### src/rtl/snn_pkg.sv
// Shared constants and types for the spiking front-end blocks.
package snn_pkg;

  function automatic int clog2(input int v);
    int r;
    r = 0;
    while ((1 << r) < v) r = r + 1;
    return r;
  endfunction

  localparam logic [15:0] LFSR_MASK = 16'hB400;

  localparam int ENC_SIGMA_DELTA = 0;
  localparam int ENC_LFSR        = 1;

  typedef enum logic {IDLE, RUN} enc_state_t;

endpackage

### src/rtl/lfsr_galois16.sv
// 16-bit right-shifting Galois LFSR; advances only when en is high.
module lfsr_galois16
  import snn_pkg::*;
(
  input  logic        clk,
  input  logic        rst_n,
  input  logic        en,
  input  logic [15:0] seed,
  output logic [15:0] q
);

  logic [15:0] q_q, q_d;

  always_comb begin
    q_d = q_q;
    if (en) q_d = {1'b0, q_q[15:1]} ^ (q_q[0] ? LFSR_MASK : 16'h0000);
  end

  always_ff @(posedge clk or negedge rst_n) begin
    if (!rst_n) q_q <= seed;
    else        q_q <= q_d;
  end

  assign q = q_q;

endmodule

### src/rtl/spike_rate_encoder.sv
// Rate encoder: turns one accepted intensity sample into a WINDOW-step spike
// train (sigma-delta or LFSR comparator) and reports the window's spike count.
module spike_rate_encoder
  import snn_pkg::*;
#(
  parameter int          W         = 8,
  parameter int          WINDOW    = 16,
  parameter int          MODE      = 0,
  parameter logic [15:0] LFSR_SEED = 16'hACE1,
  localparam int         CW        = clog2(WINDOW + 1)
) (
  input  logic          clk,
  input  logic          rst_n,
  input  logic          clear,
  input  logic          s_valid,
  output logic          s_ready,
  input  logic [W-1:0]  s_intensity,
  output logic          spike_out,
  output logic          spike_valid,
  output logic          frame_done,
  output logic [CW-1:0] spike_count
);

  localparam int SW = clog2(WINDOW);

  enc_state_t    state_q, state_d;
  logic [SW-1:0] step_q;
  logic [W-1:0]  int_q;
  logic [CW-1:0] cnt_q;
  logic          spike_out_q, spike_valid_q;
  logic          fin_q, frame_done_q;
  logic [CW-1:0] fin_cnt_q, spike_count_q;

  logic last, accept, run, spike;

  assign last    = (state_q == RUN) && (step_q == SW'(WINDOW - 1));
  assign s_ready = !clear && ((state_q == IDLE) || last);
  assign accept  = s_valid && s_ready;
  // clear freezes every datapath register, including the spike source
  assign run     = (state_q == RUN) && !clear;

  generate
    if (MODE == ENC_LFSR) begin : g_lfsr
      localparam logic [15:0] LOW = 16'((1 << W) - 1);
      logic [15:0] lfsr_q;

      lfsr_galois16 u_lfsr (
        .clk   (clk),
        .rst_n (rst_n),
        .en    (run),
        .seed  ((LFSR_SEED == 16'h0000) ? 16'h0001 : LFSR_SEED),
        .q     (lfsr_q)
      );

      assign spike = (lfsr_q & LOW) < 16'(int_q);
    end else begin : g_sd
      // Residue only; the carry (bit W of the sum) is the spike itself.
      logic [W-1:0] acc_q;
      logic [W:0]   sum;

      assign sum   = {1'b0, acc_q} + {1'b0, int_q};
      assign spike = sum[W];

      always_ff @(posedge clk or negedge rst_n) begin
        if (!rst_n)      acc_q <= '0;
        else if (accept) acc_q <= '0;
        else if (run)    acc_q <= sum[W-1:0];
      end
    end
  endgenerate

  always_comb begin
    state_d = state_q;
    case (state_q)
      IDLE: if (accept) state_d = RUN;
      RUN:  if (clear || (last && !accept)) state_d = IDLE;
    endcase
  end

  always_ff @(posedge clk or negedge rst_n) begin
    if (!rst_n) begin
      state_q       <= IDLE;
      step_q        <= '0;
      int_q         <= '0;
      cnt_q         <= '0;
      spike_out_q   <= 1'b0;
      spike_valid_q <= 1'b0;
      fin_q         <= 1'b0;
      fin_cnt_q     <= '0;
      frame_done_q  <= 1'b0;
      spike_count_q <= '0;
    end else begin
      state_q       <= state_d;
      spike_valid_q <= run;
      spike_out_q   <= run && spike;
      // Final count is staged so a back-to-back accept can zero cnt_q.
      fin_q         <= run && last;
      if (run && last) fin_cnt_q <= cnt_q + CW'(spike);
      frame_done_q  <= fin_q;
      if (fin_q) spike_count_q <= fin_cnt_q;
      if (accept) begin
        int_q  <= s_intensity;
        cnt_q  <= '0;
        step_q <= '0;
      end else if (run) begin
        cnt_q  <= cnt_q + CW'(spike);
        step_q <= last ? '0 : step_q + SW'(1);
      end
    end
  end

  assign spike_out   = spike_out_q;
  assign spike_valid = spike_valid_q;
  assign frame_done  = frame_done_q;
  assign spike_count = spike_count_q;

endmodule

### config.mk
export PLATFORM = asap7
export DESIGN_NAME = spike_rate_encoder
export DESIGN_NICKNAME = d
export VERILOG_FILES = /design/src/rtl/snn_pkg.sv /design/src/rtl/lfsr_galois16.sv /design/src/rtl/spike_rate_encoder.sv
export SDC_FILE = /design/constraint.sdc
export NUM_CORES = 1
export LEC_CHECK = 0
export CAP_MARGIN = 15
export CELL_PAD_IN_SITES_DETAIL_PLACEMENT = 1
export CELL_PAD_IN_SITES_GLOBAL_PLACEMENT = 1
export CORE_ASPECT_RATIO = 2
export CORE_MARGIN = 1
export CORE_UTILIZATION = 45
export CORNER = WC
export DETAILED_ROUTE_END_ITERATION = 7
export DONT_BUFFER_PORTS = 1
export PLACE_DENSITY = 0.81
export SLEW_MARGIN = 20
export SYNTH_ARGS = -nofsm -noshare
export SYNTH_HDL_FRONTEND = slang
export SYNTH_SLANG_ARGS = --single-unit
### constraint.sdc
# times in ps, capacitances in fF
create_clock -name clk -period 1035 [get_ports clk]
set_input_delay 51.75 -clock clk [delete_from_list [all_inputs] [get_ports clk]]
set_output_delay 51.75 -clock clk [all_outputs]
set_load 1 [all_outputs]
### asap7_excerpts/config.mk
# Excerpt of asap7/config.mk
# A value set with ?= is a default, which the design's own settings replace.
export DONT_USE_CELLS          = *x1p*_ASAP7* *xp*_ASAP7*
export DONT_USE_CELLS          += SDF* ICG*
export PLACE_DENSITY ?= 0.60
export MIN_ROUTING_LAYER       ?= M2
export MIN_CLK_ROUTING_LAYER   ?= M4
export MAX_ROUTING_LAYER       ?= M7
### asap7_excerpts/tech.lef
# Excerpt of asap7/lef/asap7_tech_1x_201209.lef
LAYER M1
  TYPE ROUTING ;
  DIRECTION VERTICAL ;
  PITCH 0.036 ;
  WIDTH 0.018 ;
END M1
LAYER M2
  TYPE ROUTING ;
  DIRECTION HORIZONTAL ;
  WIDTH 0.018 ;
  PITCH 0.045 0.036 ;
END M2
LAYER M3
  TYPE ROUTING ;
  DIRECTION VERTICAL ;
  PITCH 0.036 ;
  WIDTH 0.018 ;
END M3
LAYER M4
  TYPE ROUTING ;
  DIRECTION HORIZONTAL ;
  PITCH 0.048 ;
  WIDTH 0.024 ;
END M4
LAYER M5
  TYPE ROUTING ;
  DIRECTION VERTICAL ;
  PITCH 0.048 ;
  WIDTH 0.024 ;
END M5
LAYER M6
  TYPE ROUTING ;
  DIRECTION HORIZONTAL ;
  PITCH 0.064 ;
  WIDTH 0.032 ;
END M6
LAYER M7
  TYPE ROUTING ;
  DIRECTION VERTICAL ;
  PITCH 0.064 ;
  WIDTH 0.032 ;
  TYPE ROUTING ;
  DIRECTION VERTICAL ;
END M7
# Excerpt of asap7/lef/asap7sc7p5t_28_R_1x_220121a.lef
SITE asap7sc7p5t
  CLASS CORE ;
  SIZE 0.054 BY 0.270 ;
END asap7sc7p5t
### asap7_excerpts/setRC.tcl
# Excerpt of asap7/setRC.tcl
# Resistance in kohm and capacitance in fF, per um of wire. Final timing uses extracted values instead.
set_layer_rc -layer M2 -resistance 4.62311E-02 -capacitance 1.84542E-01
set_layer_rc -layer M3 -resistance 3.63251E-02 -capacitance 1.53955E-01
set_layer_rc -layer M4 -resistance 2.03083E-02 -capacitance 1.89434E-01
set_layer_rc -layer M5 -resistance 1.93005E-02 -capacitance 1.71593E-01
set_layer_rc -layer M6 -resistance 1.18619E-02 -capacitance 1.76146E-01
set_layer_rc -layer M7 -resistance 1.25311E-02 -capacitance 1.47030E-01
set_wire_rc -signal -resistance 3.23151E-02 -capacitance 1.73323E-01
set_wire_rc -clock -resistance 5.13971E-02 -capacitance 1.44549E-01
### asap7_excerpts/cells.lib
/* Excerpt of the cell library that the flow read, with its values unchanged. Cells: for some kinds
   of gate, the type with the most instances after synthesis of the first run. It also covers part
   of the worst setup path after synthesis of the first run. Delay tables are given for some arcs of
   that path, cut to the rows and columns near its slews and loads. Where several tables fit an
   arc's edges, the slowest sets its delay; tables that set no delay on this path are left out. The
   other tables are samples, cut to their first index points. All files have the units and
   conditions of the first. Everything else is left out. */
/* asap7/lib/NLDM/asap7sc7p5t_AO_RVT_SS_nldm_211120.lib.gz */
library (asap7sc7p5t_AO_RVT_SS_nldm_211120) {
  delay_model : table_lookup;
  capacitive_load_unit (1,ff);
  leakage_power_unit : "1pW";
  time_unit : "1ps";
  voltage_unit : "1V";
  nom_temperature : 100;
  nom_voltage : 0.63;
  operating_conditions (PVT_0P63V_100C) {
    process : 1;
    temperature : 100;
    voltage : 0.63;
  }
  lu_table_template (delay_template_7x7_x1) {
    variable_1 : input_net_transition;
    variable_2 : total_output_net_capacitance;
  }
  power_lut_template (power_template_7x7_x1) {
    variable_1 : input_transition_time;
    variable_2 : total_output_net_capacitance;
  }
  cell (AO21x1_ASAP7_75t_R) {
    area : 0.08748;
    leakage_power () {
      value : 1595.57;
    }
    pin (Y) {
      direction : output;
      function : "(A1 * A2) + (B)";
      timing () {
        related_pin : "B";
        timing_sense : positive_unate;
        timing_type : combinational;
        when : "(!A1 * A2)";
        cell_rise (delay_template_7x7_x1) {
          index_1 ("10, 20");
          index_2 ("0.72, 1.44");
          values ( \
            "21.4816, 26.4092", \
            "25.0036, 29.9268" \
          );
        }
      }
      internal_power () {
        related_pin : "B";
        when : "(!A1 * !A2)";
        rise_power (power_template_7x7_x1) {
          index_1 ("5, 10, 20");
          index_2 ("0.72, 1.44");
          values ( \
            "0.0825674, 0.085276", \
            "0.0801757, 0.0829891", \
            "0.0757783, 0.0782676" \
          );
        }
      }
    }
    pin (A1) {
      direction : input;
      capacitance : 0.514506;
    }
    pin (A2) {
      direction : input;
      capacitance : 0.528252;
    }
    pin (B) {
      direction : input;
      capacitance : 0.529141;
    }
  }
}
/* asap7/lib/NLDM/asap7sc7p5t_INVBUF_RVT_SS_nldm_220122.lib.gz */
library (asap7sc7p5t_INVBUF_RVT_SS_nldm_211120) {
  cell (INVx1_ASAP7_75t_R) {
    area : 0.04374;
    leakage_power () {
      value : 707.158;
    }
    pin (Y) {
      direction : output;
      function : "!A";
    }
    pin (A) {
      direction : input;
      capacitance : 0.578766;
    }
  }
}
/* asap7/lib/NLDM/asap7sc7p5t_OA_RVT_SS_nldm_211120.lib.gz */
library (asap7sc7p5t_OA_RVT_SS_nldm_211120) {
  lu_table_template (delay_template_7x7_x1) {
    variable_1 : input_net_transition;
    variable_2 : total_output_net_capacitance;
  }
  cell (OA21x2_ASAP7_75t_R) {
    area : 0.10206;
    pin (Y) {
      direction : output;
      function : "(A1 * B) + (A2 * B)";
      timing () {
        related_pin : "A2";
        timing_sense : positive_unate;
        timing_type : combinational;
        cell_fall (delay_template_7x7_x1) {
          index_1 ("5, 10, 20, 40");
          index_2 ("1.44, 2.88");
          values ( \
            "36.3542, 41.6425", \
            "37.5115, 42.8057", \
            "40.2472, 45.5464", \
            "46.4492, 51.7218" \
          );
        }
      }
    }
    pin (A1) {
      direction : input;
      capacitance : 0.513005;
    }
    pin (A2) {
      direction : input;
      capacitance : 0.542924;
    }
    pin (B) {
      direction : input;
      capacitance : 0.531608;
    }
  }
}
/* asap7/lib/NLDM/asap7sc7p5t_SEQ_RVT_SS_nldm_220123.lib */
library (asap7sc7p5t_SEQ_RVT_SS_nldm_220123) {
  lu_table_template (delay_template_7x7) {
    variable_1 : input_net_transition;
    variable_2 : total_output_net_capacitance;
  }
  power_lut_template (passive_power_template_7x1) {
    variable_1 : input_transition_time;
  }
  cell (DFFASRHQNx1_ASAP7_75t_R) {
    area : 0.37908;
    leakage_power () {
      value : 4004.39;
    }
    pin (QN) {
      direction : output;
      function : "IQN";
      timing () {
        related_pin : "CLK";
        timing_sense : non_unate;
        timing_type : rising_edge;
        cell_fall (delay_template_7x7) {
          index_1 ("5, 10, 20");
          index_2 ("1.44, 2.88, 5.76, 11.52");
          values ( \
            "89.6984, 103.894, 124.444, 157.11", \
            "91.5516, 105.75, 126.286, 158.988", \
            "95.2297, 109.433, 129.978, 162.66" \
          );
        }
      }
    }
    pin (CLK) {
      direction : input;
      capacitance : 0.433982;
      internal_power () {
        when : "(!D * !RESETN * !SETN * !QN)";
        rise_power (passive_power_template_7x1) {
          index_1 ("5, 10");
          values ( \
            "0.212268, 0.210696" \
          );
        }
      }
    }
    pin (D) {
      direction : input;
      capacitance : 0.527811;
    }
    pin (RESETN) {
      direction : input;
      capacitance : 0.704025;
    }
    pin (SETN) {
      direction : input;
      capacitance : 1.02641;
    }
    ff (IQN,IQNN) {
      clear : "!SETN";
      clocked_on : "CLK";
      next_state : "!D";
      preset : "!RESETN";
    }
  }
}
/* asap7/lib/NLDM/asap7sc7p5t_SIMPLE_RVT_SS_nldm_211120.lib.gz */
library (asap7sc7p5t_SIMPLE_RVT_SS_nldm_211120) {
  lu_table_template (delay_template_7x7_x1) {
    variable_1 : input_net_transition;
    variable_2 : total_output_net_capacitance;
  }
  cell (AND3x1_ASAP7_75t_R) {
    area : 0.08748;
    pin (Y) {
      direction : output;
      function : "(A * B * C)";
      timing () {
        related_pin : "C";
        timing_sense : positive_unate;
        timing_type : combinational;
        cell_rise (delay_template_7x7_x1) {
          index_1 ("10, 20, 40");
          index_2 ("0.72, 1.44, 2.88");
          values ( \
            "35.3801, 41.2775, 51.5243", \
            "37.4584, 43.3285, 53.571", \
            "41.2338, 47.1267, 57.3482" \
          );
        }
      }
    }
    pin (A) {
      direction : input;
      capacitance : 0.548668;
    }
    pin (B) {
      direction : input;
      capacitance : 0.511133;
    }
    pin (C) {
      direction : input;
      capacitance : 0.510343;
    }
  }
  cell (MAJx2_ASAP7_75t_R) {
    area : 0.13122;
    pin (Y) {
      direction : output;
      function : "(A * B) + (A * C) + (B * C)";
      timing () {
        related_pin : "C";
        timing_sense : positive_unate;
        timing_type : combinational;
        when : "(!A * B)";
        cell_fall (delay_template_7x7_x1) {
          index_1 ("10, 20, 40, 80, 160");
          index_2 ("1.44, 2.88");
          values ( \
            "42.5983, 48.054", \
            "45.5792, 51.0205", \
            "50.9122, 56.3438", \
            "59.708, 65.3224", \
            "71.9974, 77.8851" \
          );
        }
      }
    }
    pin (A) {
      direction : input;
      capacitance : 0.55588;
    }
    pin (B) {
      direction : input;
      capacitance : 1.04623;
    }
    pin (C) {
      direction : input;
      capacitance : 0.882621;
    }
  }
  cell (OR2x2_ASAP7_75t_R) {
    area : 0.08748;
    pin (Y) {
      direction : output;
      function : "(A) + (B)";
      timing () {
        related_pin : "B";
        timing_sense : positive_unate;
        timing_type : combinational;
        cell_fall (delay_template_7x7_x1) {
          index_1 ("20, 40, 80");
          index_2 ("1.44, 2.88, 5.76");
          values ( \
            "38.7949, 44.0292, 52.6406", \
            "45.0362, 50.2291, 58.7949", \
            "54.9314, 60.3567, 69.2034" \
          );
        }
      }
    }
    pin (A) {
      direction : input;
      capacitance : 0.473034;
    }
    pin (B) {
      direction : input;
      capacitance : 0.486821;
    }
  }
  cell (XOR2x2_ASAP7_75t_R) {
    area : 0.16038;
    pin (Y) {
      direction : output;
      function : "(A * !B) + (!A * B)";
      timing () {
        related_pin : "B";
        timing_sense : negative_unate;
        timing_type : combinational;
        when : "A";
        cell_rise (delay_template_7x7_x1) {
          index_1 ("10, 20");
          index_2 ("1.44, 2.88");
          values ( \
            "49.7618, 55.7399", \
            "53.2917, 59.2748" \
          );
        }
      }
    }
    pin (A) {
      direction : input;
      capacitance : 0.847255;
    }
    pin (B) {
      direction : input;
      capacitance : 0.901156;
    }
  }
}
# After elaboration in Yosys (flattened, before gate mapping)
# Index checks and enable logic that the tools add are counted.
# Widths: inputs -> output; s select.
dict set report op_classes {
  reduce_logical 12
  addsub 3
  n_bitwise 1
  n_mux 10
  n_eq_ne 1
}
# cell count
set ops {}
lappend ops {{$mux 8} 2}
lappend ops {{$mux 4} 3}
lappend ops {{$mux 5} 2}
lappend ops {{$add 8x8->9} 1}
lappend ops {{$logic_and 1x1->1} 7}
lappend ops {{$add 5x1->5} 1}
lappend ops {{$add 4x1->4 const B} 1}
lappend ops {{$eq 4x4->1 const B} 1}
lappend ops {{$logic_not 1->1} 2}
lappend ops {{$logic_or 1x1->1} 2}
lappend ops {{$mux 1} 2}
lappend ops {{$pmux 1 s2} 1}
lappend ops {{$reduce_bool 2->1} 1}
lappend ops {{$not 1->1} 1}
dict set report word_totals {
  wordCells 38
  out_inout_bits 9
  input_bits 12
  register_bits 40
}

# Logic depth before layout (Yosys ltp)
# Gate-level depths: netlist of the first run.
dict set report logic_depth {
  depth_word 10
  depth_mapped 10
  mapped_depth_nobuf 10
}

# Worst setup path before layout of the first run
# OpenSTA, ideal clock, no wires.
dict set report synth_timing {
  path_kind {reg-to-reg}
  startpoint {register int_q[0]}
  endpoint {register g_sd.acc_q[7]}
  t_required_ps 1000.4
  setup_slack_ps 447.8
  period_less_slack_ps 587.2
  setup_ps 34.6
  path_stages_with_launch 11
  arrival_time_ps 552.6
  path_cell_list {DFFASRHQNx1 -> OR2x2 -> FAx1 -> FAx1 -> MAJx2 -> MAJx2 -> MAJx2 -> OA21x2 -> XOR2x2 -> AND3x1 -> AO21x1}
}
dict set report synth_between {
  elab_chain_cells 3
}
# item line_no
set synth_lines {}
lappend synth_lines {{start, declared} spike_rate_encoder.sv:28} ;# logic [W-1:0] int_q;
lappend synth_lines {{start signal, assigned} spike_rate_encoder.sv:102} ;# int_q <= s_intensity;
lappend synth_lines {{$add 8x8->9} spike_rate_encoder.sv:61} ;# assign sum = {1'b0, acc_q} + {1'b0, int_q};
lappend synth_lines {{$mux 8} spike_rate_encoder.sv:67} ;# else if (run) acc_q <= sum[W-1:0];
lappend synth_lines {{$mux 8} spike_rate_encoder.sv:66} ;# else if (accept) acc_q <= '0;
lappend synth_lines {{end signal, assigned} spike_rate_encoder.sv:67}
lappend synth_lines {{end, declared} spike_rate_encoder.sv:58} ;# logic [W-1:0] acc_q;
# No other way between the ends. The select of a mux whose other input is x is not followed.
# A chain may end at the register's enable or synchronous reset.

# Worst setup path after layout of the first run
# Ends and elaborated chain as after synthesis.

# Use of the excerpt's cells after synthesis of the first run
# cell_type count total_area_um2
set synth_cell_usage {}
lappend synth_cell_usage {DFFASRHQNx1 40 15.163}
lappend synth_cell_usage {AO21x1 27 2.362}
lappend synth_cell_usage {INVx1 26 1.137}
lappend synth_cell_usage {OA21x2 15 1.531}
lappend synth_cell_usage {AND3x1 10 0.875}
lappend synth_cell_usage {MAJx2 8 1.050}
lappend synth_cell_usage {XOR2x2 5 0.802}
lappend synth_cell_usage {OR2x2 3 0.262}
lappend synth_cell_usage {{other types (21)} 79 8.515}
lappend synth_cell_usage {{all cells} 213 31.697}

# Slew, load and delay along the worst setup path after synthesis of the first run
# OpenSTA, ideal clock, no wires.
dict set report synth_launch {
  path_kind {reg-to-reg}
  launch_clock_arrival_ps 0.0
}
# cell_type pins edge_in_out input_slew_ps fanout load_fF cell_delay_ps out_arrival_ps
set synth_path_arcs {}
lappend synth_path_arcs {DFFASRHQNx1 {CLK to QN} {rise to fall} 0.0 4 2.95 102.5 102.5}
lappend synth_path_arcs {OR2x2 {B to Y} {fall to fall} 60.8 1 1.40 50.0 152.6}
lappend synth_path_arcs {FAx1 {CI to CON} {fall to rise} 18.7 2 2.27 52.0 204.6}
lappend synth_path_arcs {FAx1 {CI to CON} {rise to fall} 99.2 2 1.65 56.9 261.5}
lappend synth_path_arcs {MAJx2 {C to Y} {fall to fall} 66.5 1 0.88 54.6 316.0}
lappend synth_path_arcs {MAJx2 {C to Y} {fall to fall} 17.0 2 1.77 45.9 362.0}
lappend synth_path_arcs {MAJx2 {C to Y} {fall to fall} 22.3 1 0.54 42.8 404.8}
lappend synth_path_arcs {OA21x2 {A2 to Y} {fall to fall} 16.4 1 0.89 37.2 442.0}
lappend synth_path_arcs {XOR2x2 {B to Y} {fall to rise} 15.2 2 1.38 51.4 493.4}
lappend synth_path_arcs {AND3x1 {C to Y} {rise to rise} 20.2 1 0.53 35.9 529.3}
lappend synth_path_arcs {AO21x1 {B to Y} {rise to rise} 18.9 1 0.53 23.3 552.6}
dict set report synth_path_end {
  arrival_time_ps 552.6
  t_required_ps 1000.4
  setup_slack_ps 447.8
}

==> results of run 1 <==
kinds of logic after synthesis:
logic type               share of synthesized area [%]
other                                            0.138
AND/OR/NAND/NOR                                   15.1
AO/OA/AOI/OAI                                     18.4
adder cells (fa/ha/maj)                           4.60
buffers and inverters                             7.22
flip-flops                                        47.8
XOR/XNOR                                          6.72
worst min-delay path: stages:
cell,delay (ps)
BUFx2,21
BUFx6f,21
BUFx6f,47
through the flow:
step / area, um2 / hold WS [ps] / utilization (%) / cells / setup slack [ps]
global placement: 34.9 / 25.2 / 51.1 / 327 / 436
global route: 37.4 / 4.20 / 54.8 / 356 / 404
finish: 37.4 / 9.41 / 54.8 / 356 / 420
floorplan: 33.4 / 23.5 / - / 252 / 448
CTS: 37.3 / 1.14 / 54.6 / 354 / 418
detailed placement: 34.9 / 24.9 / 51.1 / 327 / 419
state kept, by name, indices dropped and copies added (netlist names), 4 cells and up:
| signal | cells |
|---|---|
| g_sd.acc_q | 8 |
| int_q | 8 |
| fin_cnt_q | 5 |
| step_q | 4 |
| cnt_q | 5 |
| spike_count | 5 |
report_power, final:
part / total [W] / switching (W) / internal [W]
Combinational: 0.0000519 / 0.0000230 / 0.0000287
Clock: 0.0000227 / 0.0000116 / 0.0000110
Sequential: 0.0000537 / 0.0000103 / 0.0000433
Total: 0.000128 / 0.0000449 / 0.0000831
metal layers:
layer	GRT usage (%)	routed length (um)
M2	12.1	173
M4	2.28	35
M7	0	0
M5	2.84	20
M6	0	0
M3	14.8	307
repair_timing:
item                                    CTS  global route
setup buffers                             0             0
hold buffers                             19             2
hold endpoints to repair                 54             2
endpoints found under the setup margin    0             0
cells in the mapped netlist (all sizes together), types with 3 or more instances:
cell,count,area share (%)
INV,28,4.0
OR2,3,0.83
AND3,10,2.8
AO21,27,7.5
BUF,11,3.2
OR3,5,1.4
AND2,5,1.4
XNOR2,7,3.6
OAI21,10,3.7
XOR2,6,3.1
OA21,15,4.8
NOR2,17,4.9
DFFASRHQN,40,48
MAJ,8,3.3
NAND2,11,3.2
how the worst min path moves through the flow:
stage                              start   endpoint  slack [ps]  cells after the start
after detailed placement           rst_n  step_q[1]          25                      0
final                              rst_n  step_q[1]           9                      3
after global routing             s_valid    state_q           4                      2
after global placement             rst_n  step_q[2]          25                      0
after CTS                 s_intensity[0]   int_q[0]           1                      2
after floorplan                    rst_n   cnt_q[0]          24                      0
layout make-up:
class	instances	area, um2	area share (%)
Timing Repair Buffer	21	1.68	4.48
Inverter	28	1.28	3.43
Tie cell	40	1.75	4.67
Tap cell	86	2.51	6.70
Multi-Input combinational cell	133	14.2	37.9
Clock buffer	7	0.787	2.10
Clock inverter	1	0.0729	0.195
Sequential cell	40	15.2	40.5
cells in the final DEF, fill, tap and decap left out:
| cell | synthesis | routed |
|---|---|---|
| AO211x2 | 1 | 1 |
| NOR2x1 | 16 | 16 |
| INVx3 | 2 | 3 |
| AND2x2 | 5 | 5 |
| OAI22x1 | 2 | 2 |
| DFFASRHQNx1 | 40 | 40 |
| NAND2x2 | 1 | 1 |
| BUFx10 | 0 | 1 |
| INVx1 | 26 | 26 |
| BUFx4 | 0 | 5 |
| OR3x1 | 5 | 5 |
| NOR2x2 | 1 | 1 |
| XOR2x2 | 5 | 5 |
| XNOR2x2 | 5 | 5 |
| AO21x1 | 27 | 27 |
| XOR2x1 | 1 | 1 |
| NAND2x1 | 10 | 10 |
| BUFx2 | 5 | 20 |
| FAx1 | 2 | 2 |
| XNOR2x1 | 2 | 2 |
| AO32x1 | 2 | 2 |
| AND4x2 | 1 | 1 |
| BUFx6f | 2 | 2 |
| AND3x1 | 10 | 10 |
| MAJx2 | 8 | 8 |
| TIEHIx1 | 1 | 40 |
| OR4x1 | 1 | 1 |
| OAI21x1 | 10 | 10 |
| OA21x2 | 15 | 15 |
| OR2x2 | 3 | 3 |
==> impl_metrics.tcl, run 1 <==
set metrics [dict create \
    netlist_area_um2 31.7 \
    r2r_start "int_q[0]" \
    cts_tree "done" \
    synth_ff_type "DFFASRHQNx1" \
    cp.arrival_ps 669 \
    io_pins 21 \
    cp-endpoint "g_sd.acc_q[7]" \
    syn_to_final_growth_pct 18.1 \
    critPathKind "flop to flop" \
    viasPerCell 5.47 \
    root_buffer "BUFx4" \
    slew_headroom_pct 52.0 \
    diodes 0 \
    path_cells "OR2x2 -> FAx1 -> FAx1 -> MAJx2 -> MAJx2 -> MAJx2 -> OA21x2 -> XOR2x2 -> AND3x1 -> AO21x1" \
    drive_above_1_share_pct 28.1 \
    finalWeightedCongestion 0.495 \
    rows 43 \
    synthCells 213 \
    power-per-cell-area_nw_per_um2 3430 \
    rr_endpoint "g_sd.acc_q[7]" \
    cp_num_cells 10 \
    drtIter0Drc 25 \
    cp_data_required_time_ps 1089 \
    period_share_pct 59.4 \
    grt_usage_pct 6.64 \
    cp-start-kind "flop" \
    routed_wl_um 537 \
    drt-pass1-iter-count 3 \
    outcome "finished clean" \
    rsz0062_at_grt "no" \
    finalHoldViolCount 0 \
    setup_viol 0 \
    maxSlewViolCount 0 \
    end_kind "flop" \
    start_util_pct 46.4 \
    hold_path.class "input port to asynchronous set/reset pin" \
    grt_max_degree 41 \
    cpPeakStageDelay_ps 118 \
    postSynthAreaPerCell_um2 0.149 \
    drcViolationCount 0 \
    peakVddDrop_mv 1.94 \
    p_leak_nw 314 \
    clk_pin_slew_ps 36 \
    grt_pass1_wl_um 902 \
    grt-ovfl-total 0 \
    cts_inserted_buffers 5 \
    crit_family "adder cells" \
    path_max_fanout 4 \
    max_freq_mhz 1630 \
    dieArea_um2 110 \
    seq_area_frac_synth_pct 47.8 \
    crit_start "int_q[0]" \
    nNetsFinal 283 \
    power_w 0.000128 \
    fin_crit_ps 615 \
    via_count 1947 \
    crit_slowest_cell "DFFASRHQNx1" \
    maxCapViolCount 0 \
    io_buffers 0 \
    r2r_slack_ps 420 \
    ys_seq_elements 40 \
    final.setup.tns_ps 0 \
    cts_max_path_buffers 2 \
    clock_latency_ps 81 \
    ant_nets 0 \
    synth.distinct_cells 29 \
    rr_worst_depth 10 \
    htree_levels 2 \
    fin_worst_skew_ps 6.11 \
    async_reset_ff_share_pct 100 \
    cts_sinks 40 \
    dieWidth_um 7.93 \
    nFillCells 476 \
    crit_path_frequent_cell "MAJx2" \
    worst_slew_pin_slew_ps 154 \
    die_y_um 13.9 \
    avgRoutedWirePerCell_um 1.51 \
    crit_buf_inv 0 \
    grt_pass1_vias 1953 \
    ys_warn_count 1 \
    coreArea_um2 68.3 \
    dp_hpwl_um 388 \
]
No activity file was read; power rests on OpenSTA's default activity.
==> run 2: changes to the inputs <==
==> constraint.sdc (replaced) <==
# times in ps, capacitances in fF
create_clock -name clk -period 630 [get_ports clk]
set_input_delay 31.5 -clock clk [delete_from_list [all_inputs] [get_ports clk]]
set_output_delay 31.5 -clock clk [all_outputs]
set_load 1 [all_outputs]
==> impl_metrics.tcl, run 2 (same netlist as run 1, synthesis figures left out) <==
set metrics [dict create \
    cp_data_required_time_ps 684 \
    rsz0062_at_grt "no" \
    rr_worst_depth 10 \
    outcome "finished clean" \
    placed_cell_area_um2 35.0 \
    avgRoutedWirePerCell_um 1.51 \
    io_pins 21 \
    fin_worst_skew_ps 4.45 \
    nNetsFinal 294 \
    cts_post_setup_buffers_inserted 0 \
    clk_pin_slew_ps 35 \
    finalInstanceArea_um2 38.5 \
    cp.arrival_ps 653 \
    io_buffers 0 \
    fin_crit_ps 599 \
    diodes 0 \
    drcViolationCount 0 \
    cts_sinks 40 \
    worstHoldStart "s_valid" \
    start_util_pct 46.4 \
    cts_max_path_buffers 2 \
    worst_slew_pin_slew_ps 151 \
    cp-start-kind "flop" \
    place_inst 328 \
    drt-pass1-iter-count 3 \
    grt_usage_pct 6.78 \
    period_share_pct 95.1 \
    hold_path.class "input port to flop" \
    dieWidth_um 7.93 \
    die_y_um 13.9 \
    viasPerCell 5.38 \
    rr_endpoint "g_sd.acc_q[7]" \
    path_max_fanout 3 \
    end_kind "flop" \
    dr_wl_m4_um 35 \
    routed_wl_um 556 \
    p_leak_nw 332 \
    grt_pass1_wl_um 916 \
    syn_to_final_growth_pct 21.4 \
    hold_end "g_sd.acc_q[5]" \
    drive_above_1_share_pct 31.0 \
    coreArea_um2 68.3 \
    dieArea_um2 110 \
    grt-ovfl-total 0 \
    top_regs "g_sd.acc_q (8), int_q (8)" \
    m2_length_um 168 \
    ant_nets 0 \
    finalWeightedCongestion 0.505 \
    power-per-cell-area_nw_per_um2 5720 \
    critPathKind "flop to flop" \
    peakVddDrop_mv 3.10 \
    cts_inserted_buffers 5 \
    grt_max_degree 41 \
    clock_latency_ps 81 \
    rows 43 \
    holdWs_ps 3.82 \
    dr_wl_m3_um 334 \
    maxCapViolCount 0 \
    htree_levels 2 \
    stdcell_count 367 \
    max_freq_mhz 1670 \
    cts_tree "done" \
    final.setup.tns_ps 0 \
    r2r_start "g_sd.acc_q[0]" \
    dp_hpwl_um 394 \
    grt_pass1_vias 1981 \
    maxSlewViolCount 0 \
    r2r_slack_ps 31 \
    slew_headroom_pct 52.8 \
    setup_viol 0 \
    via_count 1976 \
    finalHoldViolCount 0 \
    drtIter0Drc 27 \
    nFillCells 502 \
    min_path_cells 2 \
    root_buffer "BUFx4" \
    layout_common_cells "DFFASRHQNx1, TIEHIx1, BUFx2" \
]
-- run 2: cell count changes in the layout (fill, tap and decap cells not counted) --
| cell | before | now |
|---|---|---|
| BUFx8 | 0 | 1 |
| BUFx10 | 1 | 2 |
| INVx3 | 3 | 2 |
| BUFx2 | 20 | 30 |
-- run 2: worst max-delay path by stage --
stage | start | endpoint | slack, ps | cells past startpoint
final | g_sd.acc_q[0] | g_sd.acc_q[7] | 31 | 10
after global routing | g_sd.acc_q[0] | g_sd.acc_q[7] | 15 | 10
after CTS | g_sd.acc_q[0] | g_sd.acc_q[7] | 28 | 10
after detailed placement | g_sd.acc_q[0] | g_sd.acc_q[7] | 33 | 10
after global placement | g_sd.acc_q[0] | g_sd.acc_q[7] | 43 | 10
after floorplan | int_q[0] | g_sd.acc_q[7] | 43 | 10
-- run 2: timing repair --
item                       4_1_cts  5_1_grt
setup endpoints to repair        0        0
hold endpoints to repair        57        6
hold buffers                    25        6
-- run 2: power breakdown --
| group | switching, W | internal (W) |
|---|---|---|
| clock network | 0.0000190 | 0.0000257 |
| logic | 0.0000388 | 0.0000482 |
| registers | 0.0000168 | 0.0000711 |
-- run 2: layer usage --
| metal | part of all wire [%] | vias to the layer above | track usage, % |
|---|---|---|---|
| M4 | 6.3 | 18 | 2.16 |
| M5 | 3.2 | 0 | 2.69 |
| M6 | 0 | 0 | 0 |
| M3 | 60 | 56 | 15.9 |
| M2 | 30 | 1127 | 11.8 |
| M1 | - | 775 | - |
| M7 | 0 | - | 0 |
-- run 2: layout make-up --
class                      count  area (um2)  area share, %
clock buffer                   8        1.09           2.84
inverter                      28        1.28           3.33
multi-input combinational    133        14.2           36.9
sequential                    40        15.2           39.4
tap                           86        2.51           6.52
tie                           40        1.75           4.55
timing repair buffer          32        2.48           6.44
-- run 2: critical path, stage by stage, from the launching register on --
cell,delay (ps)
DFFASRHQNx1,111
OR2x2,48
FAx1,54
FAx1,60
MAJx2,57
MAJx2,47
MAJx2,43
OA21x2,38
XOR2x2,52
AND3x1,37
AO21x1,24
-- run 2: through the flow --
stage / util, % / setup slack, ps / total power (W)
finish: 56.3 / 31.0 / 0.000220
global route: 56.3 / 14.7 / 0.000229
CTS: 55.7 / 28.4 / 0.000220
detailed placement: 51.2 / 32.8 / 0.000171
global placement: 51.2 / 42.6 / 0.000169
floorplan: - / 42.8 / 0.000166
==> run 3: changes to the inputs <==
--- a/config.mk
+++ b/config.mk
@@ -5,6 +5,7 @@
 export SDC_FILE = /design/constraint.sdc
 export NUM_CORES = 1
 export LEC_CHECK = 0
+export ABC_AREA = 1
 export CAP_MARGIN = 15
 export CELL_PAD_IN_SITES_DETAIL_PLACEMENT = 1
 export CELL_PAD_IN_SITES_GLOBAL_PLACEMENT = 1
==> impl_metrics.tcl, run 3 <==
set metrics [dict create \
    seq_area_frac_synth_pct 48.9 \
    synthTopCellsByArea "DFFASRHQNx1, NOR2x1, AO21x1, NAND2x1, INVx1" \
    cts_tree "done" \
    io_pins 21 \
    finalWeightedCongestion 0.489 \
    path_cells "OR2x2 -> FAx1 -> INVx1 -> NOR2x1 -> NOR2x1 -> AOI21x1 -> NAND2x1 -> AOI21x1 -> XOR2x2 -> NAND2x1 -> OA21x2" \
    rows 43 \
    diodes 0 \
    cts_max_path_buffers 2 \
    cp_data_required_time_ps 683 \
    maxCapViolCount 0 \
    async_reset_ff_share_pct 100 \
    yosysMostFrequentCell "DFFASRHQNx1" \
    yosys.area_share.simple_pct 19.6 \
    cts_hold_buf 25 \
    hold_path.class "input port to flop" \
    io_buffers 0 \
    dieArea_um2 108 \
    dieWidth_um 7.87 \
    synth_top_area_share_pct 48.9 \
    syn_to_final_growth_pct 22.4 \
    grt_max_degree 41 \
    ant_nets 0 \
    power-per-cell-area_nw_per_um2 5630 \
    end_kind "flop" \
    synthCells 207 \
    fin_worst_skew_ps 4.87 \
    avgRoutedWirePerCell_um 1.39 \
    cp.arrival_ps 587 \
    grt_pass1_wl_um 864 \
    synth_ff_type "DFFASRHQNx1" \
    place_inst 325 \
    clock_latency_ps 80 \
    cts_sinks 40 \
    crit_family "simple AND/OR/NAND/NOR gates" \
    clk_pin_slew_ps 33 \
    via_count 1904 \
    stdcell_count 364 \
    grt_usage_pct 6.44 \
    synth_compound_area_share_pct 17.2 \
    drt-pass1-iter-count 2 \
    maxSlewViolCount 0 \
    drcViolationCount 0 \
    power_w 0.000214 \
    grt-ovfl-total 0 \
    max_freq_mhz 1870 \
    crit_start "int_q[0]" \
    drtIter0Drc 44 \
    viasPerCell 5.23 \
    fin_util_pct 56.0 \
    r2r_start "int_q[0]" \
    ys_warn_count 1 \
    htree_levels 2 \
    finalHoldViolCount 0 \
    period_share_pct 84.8 \
    top_regs "g_sd.acc_q (8), int_q (8)" \
    grt_pass1_vias 1972 \
    synth.distinct_cells 27 \
    synth_xor_area_share_pct 6.26 \
    path_max_fanout 4 \
    synth_comb_area_leader "simple AND/OR/NAND/NOR gates" \
    synthTopCellsByCount "DFFASRHQNx1, INVx1, NOR2x1, AO21x1, NAND2x1" \
    dp_hpwl_um 373 \
    yosys.area.top_type "DFFASRHQNx1" \
    dr_wl_m3_um 304 \
    netlist_area_um2 31.0 \
    die_y_um 13.7 \
    cpPeakStageDelay_ps 111 \
    routed_wl_um 505 \
    drive_above_1_share_pct 24.8 \
    p_leak_nw 313 \
    nNetsFinal 292 \
    rsz0062_at_grt "no" \
    outcome "finished clean" \
    crit_slowest_cell "DFFASRHQNx1" \
    synthAdderAreaFrac_pct 1.32 \
    slew_headroom_pct 53.0 \
    ys_seq_elements 40 \
    layout_common_cells "DFFASRHQNx1, TIEHIx1, BUFx2" \
    worst_slew_pin_slew_ps 150 \
    cts_post_setup_buffers_inserted 0 \
    root_buffer "BUFx4" \
    coreArea_um2 67.7 \
    dr_wl_m4_um 23 \
    critPathKind "flop to flop" \
    cp-start-kind "flop" \
    start_util_pct 45.8 \
    m2_length_um 158 \
    holdWs_ps 4.48 \
    fin_crit_ps 535 \
    postSynthAreaPerCell_um2 0.150 \
    peakVddDrop_mv 2.99 \
    setup_viol 0 \
    cts_inserted_buffers 5 \
    top_layer_used "M5" \
    final.setup.tns_ps 0 \
    worstHoldStart "s_intensity[1]" \
    crit_buf_inv 1 \
]
## run 3: layout make-up
type | count | area, um2
multi-input cells | 126 | 13.7
clock buffers | 7 | 0.787
fillers | 507 | 29.8
tie cells | 40 | 1.75
inverters | 32 | 1.43
flip-flops and latches | 40 | 15.2
repair buffers | 33 | 2.55
well taps | 86 | 2.51
## run 3: cells by family after synthesis
family	after synthesis
buffers and inverters	40
and+or+nand+nor	64
adders and majority gates	2
AOI/OAI and AO/OA	48
DFF	40
other	1
xor gates and xnor gates	12
## run 3: path summary, 6_finish.rpt
path / endpoint / slack [ps] / cells after the start
max: fin_cnt_q[1] / 95 / 11
min: int_q[1] / 4 / 3
max reg2reg: fin_cnt_q[1] / 95 / 11
min reg2reg: cnt_q[3] / 87 / 1
max in group asynchronous: cnt_q[3] / 575 / 4
min in group asynchronous: spike_valid / 15 / 4
## run 3: report_power, final
part	switching (W)	total, W	internal [W]
Sequential	0.0000157	0.0000827	0.0000669
Clock	0.0000177	0.0000353	0.0000176
Combinational	0.0000475	0.0000956	0.0000478
## run 3: per-stage QoR
| stage | setup WS (ps) | area (um2) |
|---|---|---|
| floorplan | 102 | 32.7 |
| global placement | 111 | 34.7 |
| detailed placement | 98.5 | 34.7 |
| CTS | 93.2 | 37.4 |
| global route | 76.0 | 37.9 |
| finish | 95.5 | 37.9 |
## run 3: worst register-to-register path, stage by stage, from the launching register on
cell	delay (ps)
DFFASRHQNx1	111
OR2x2	52
FAx1	53
INVx1	36
NOR2x1	23
NOR2x1	19
AOI21x1	32
NAND2x1	27
AOI21x1	41
XOR2x2	57
NAND2x1	19
OA21x2	36
## run 3: per-layer routing
metal	vias up	GRT usage (%)
M7	-	0
M6	0	0
M5	0	2.94
M4	19	2.03
M3	47	15.1
M2	1094	10.8
M1	744	-
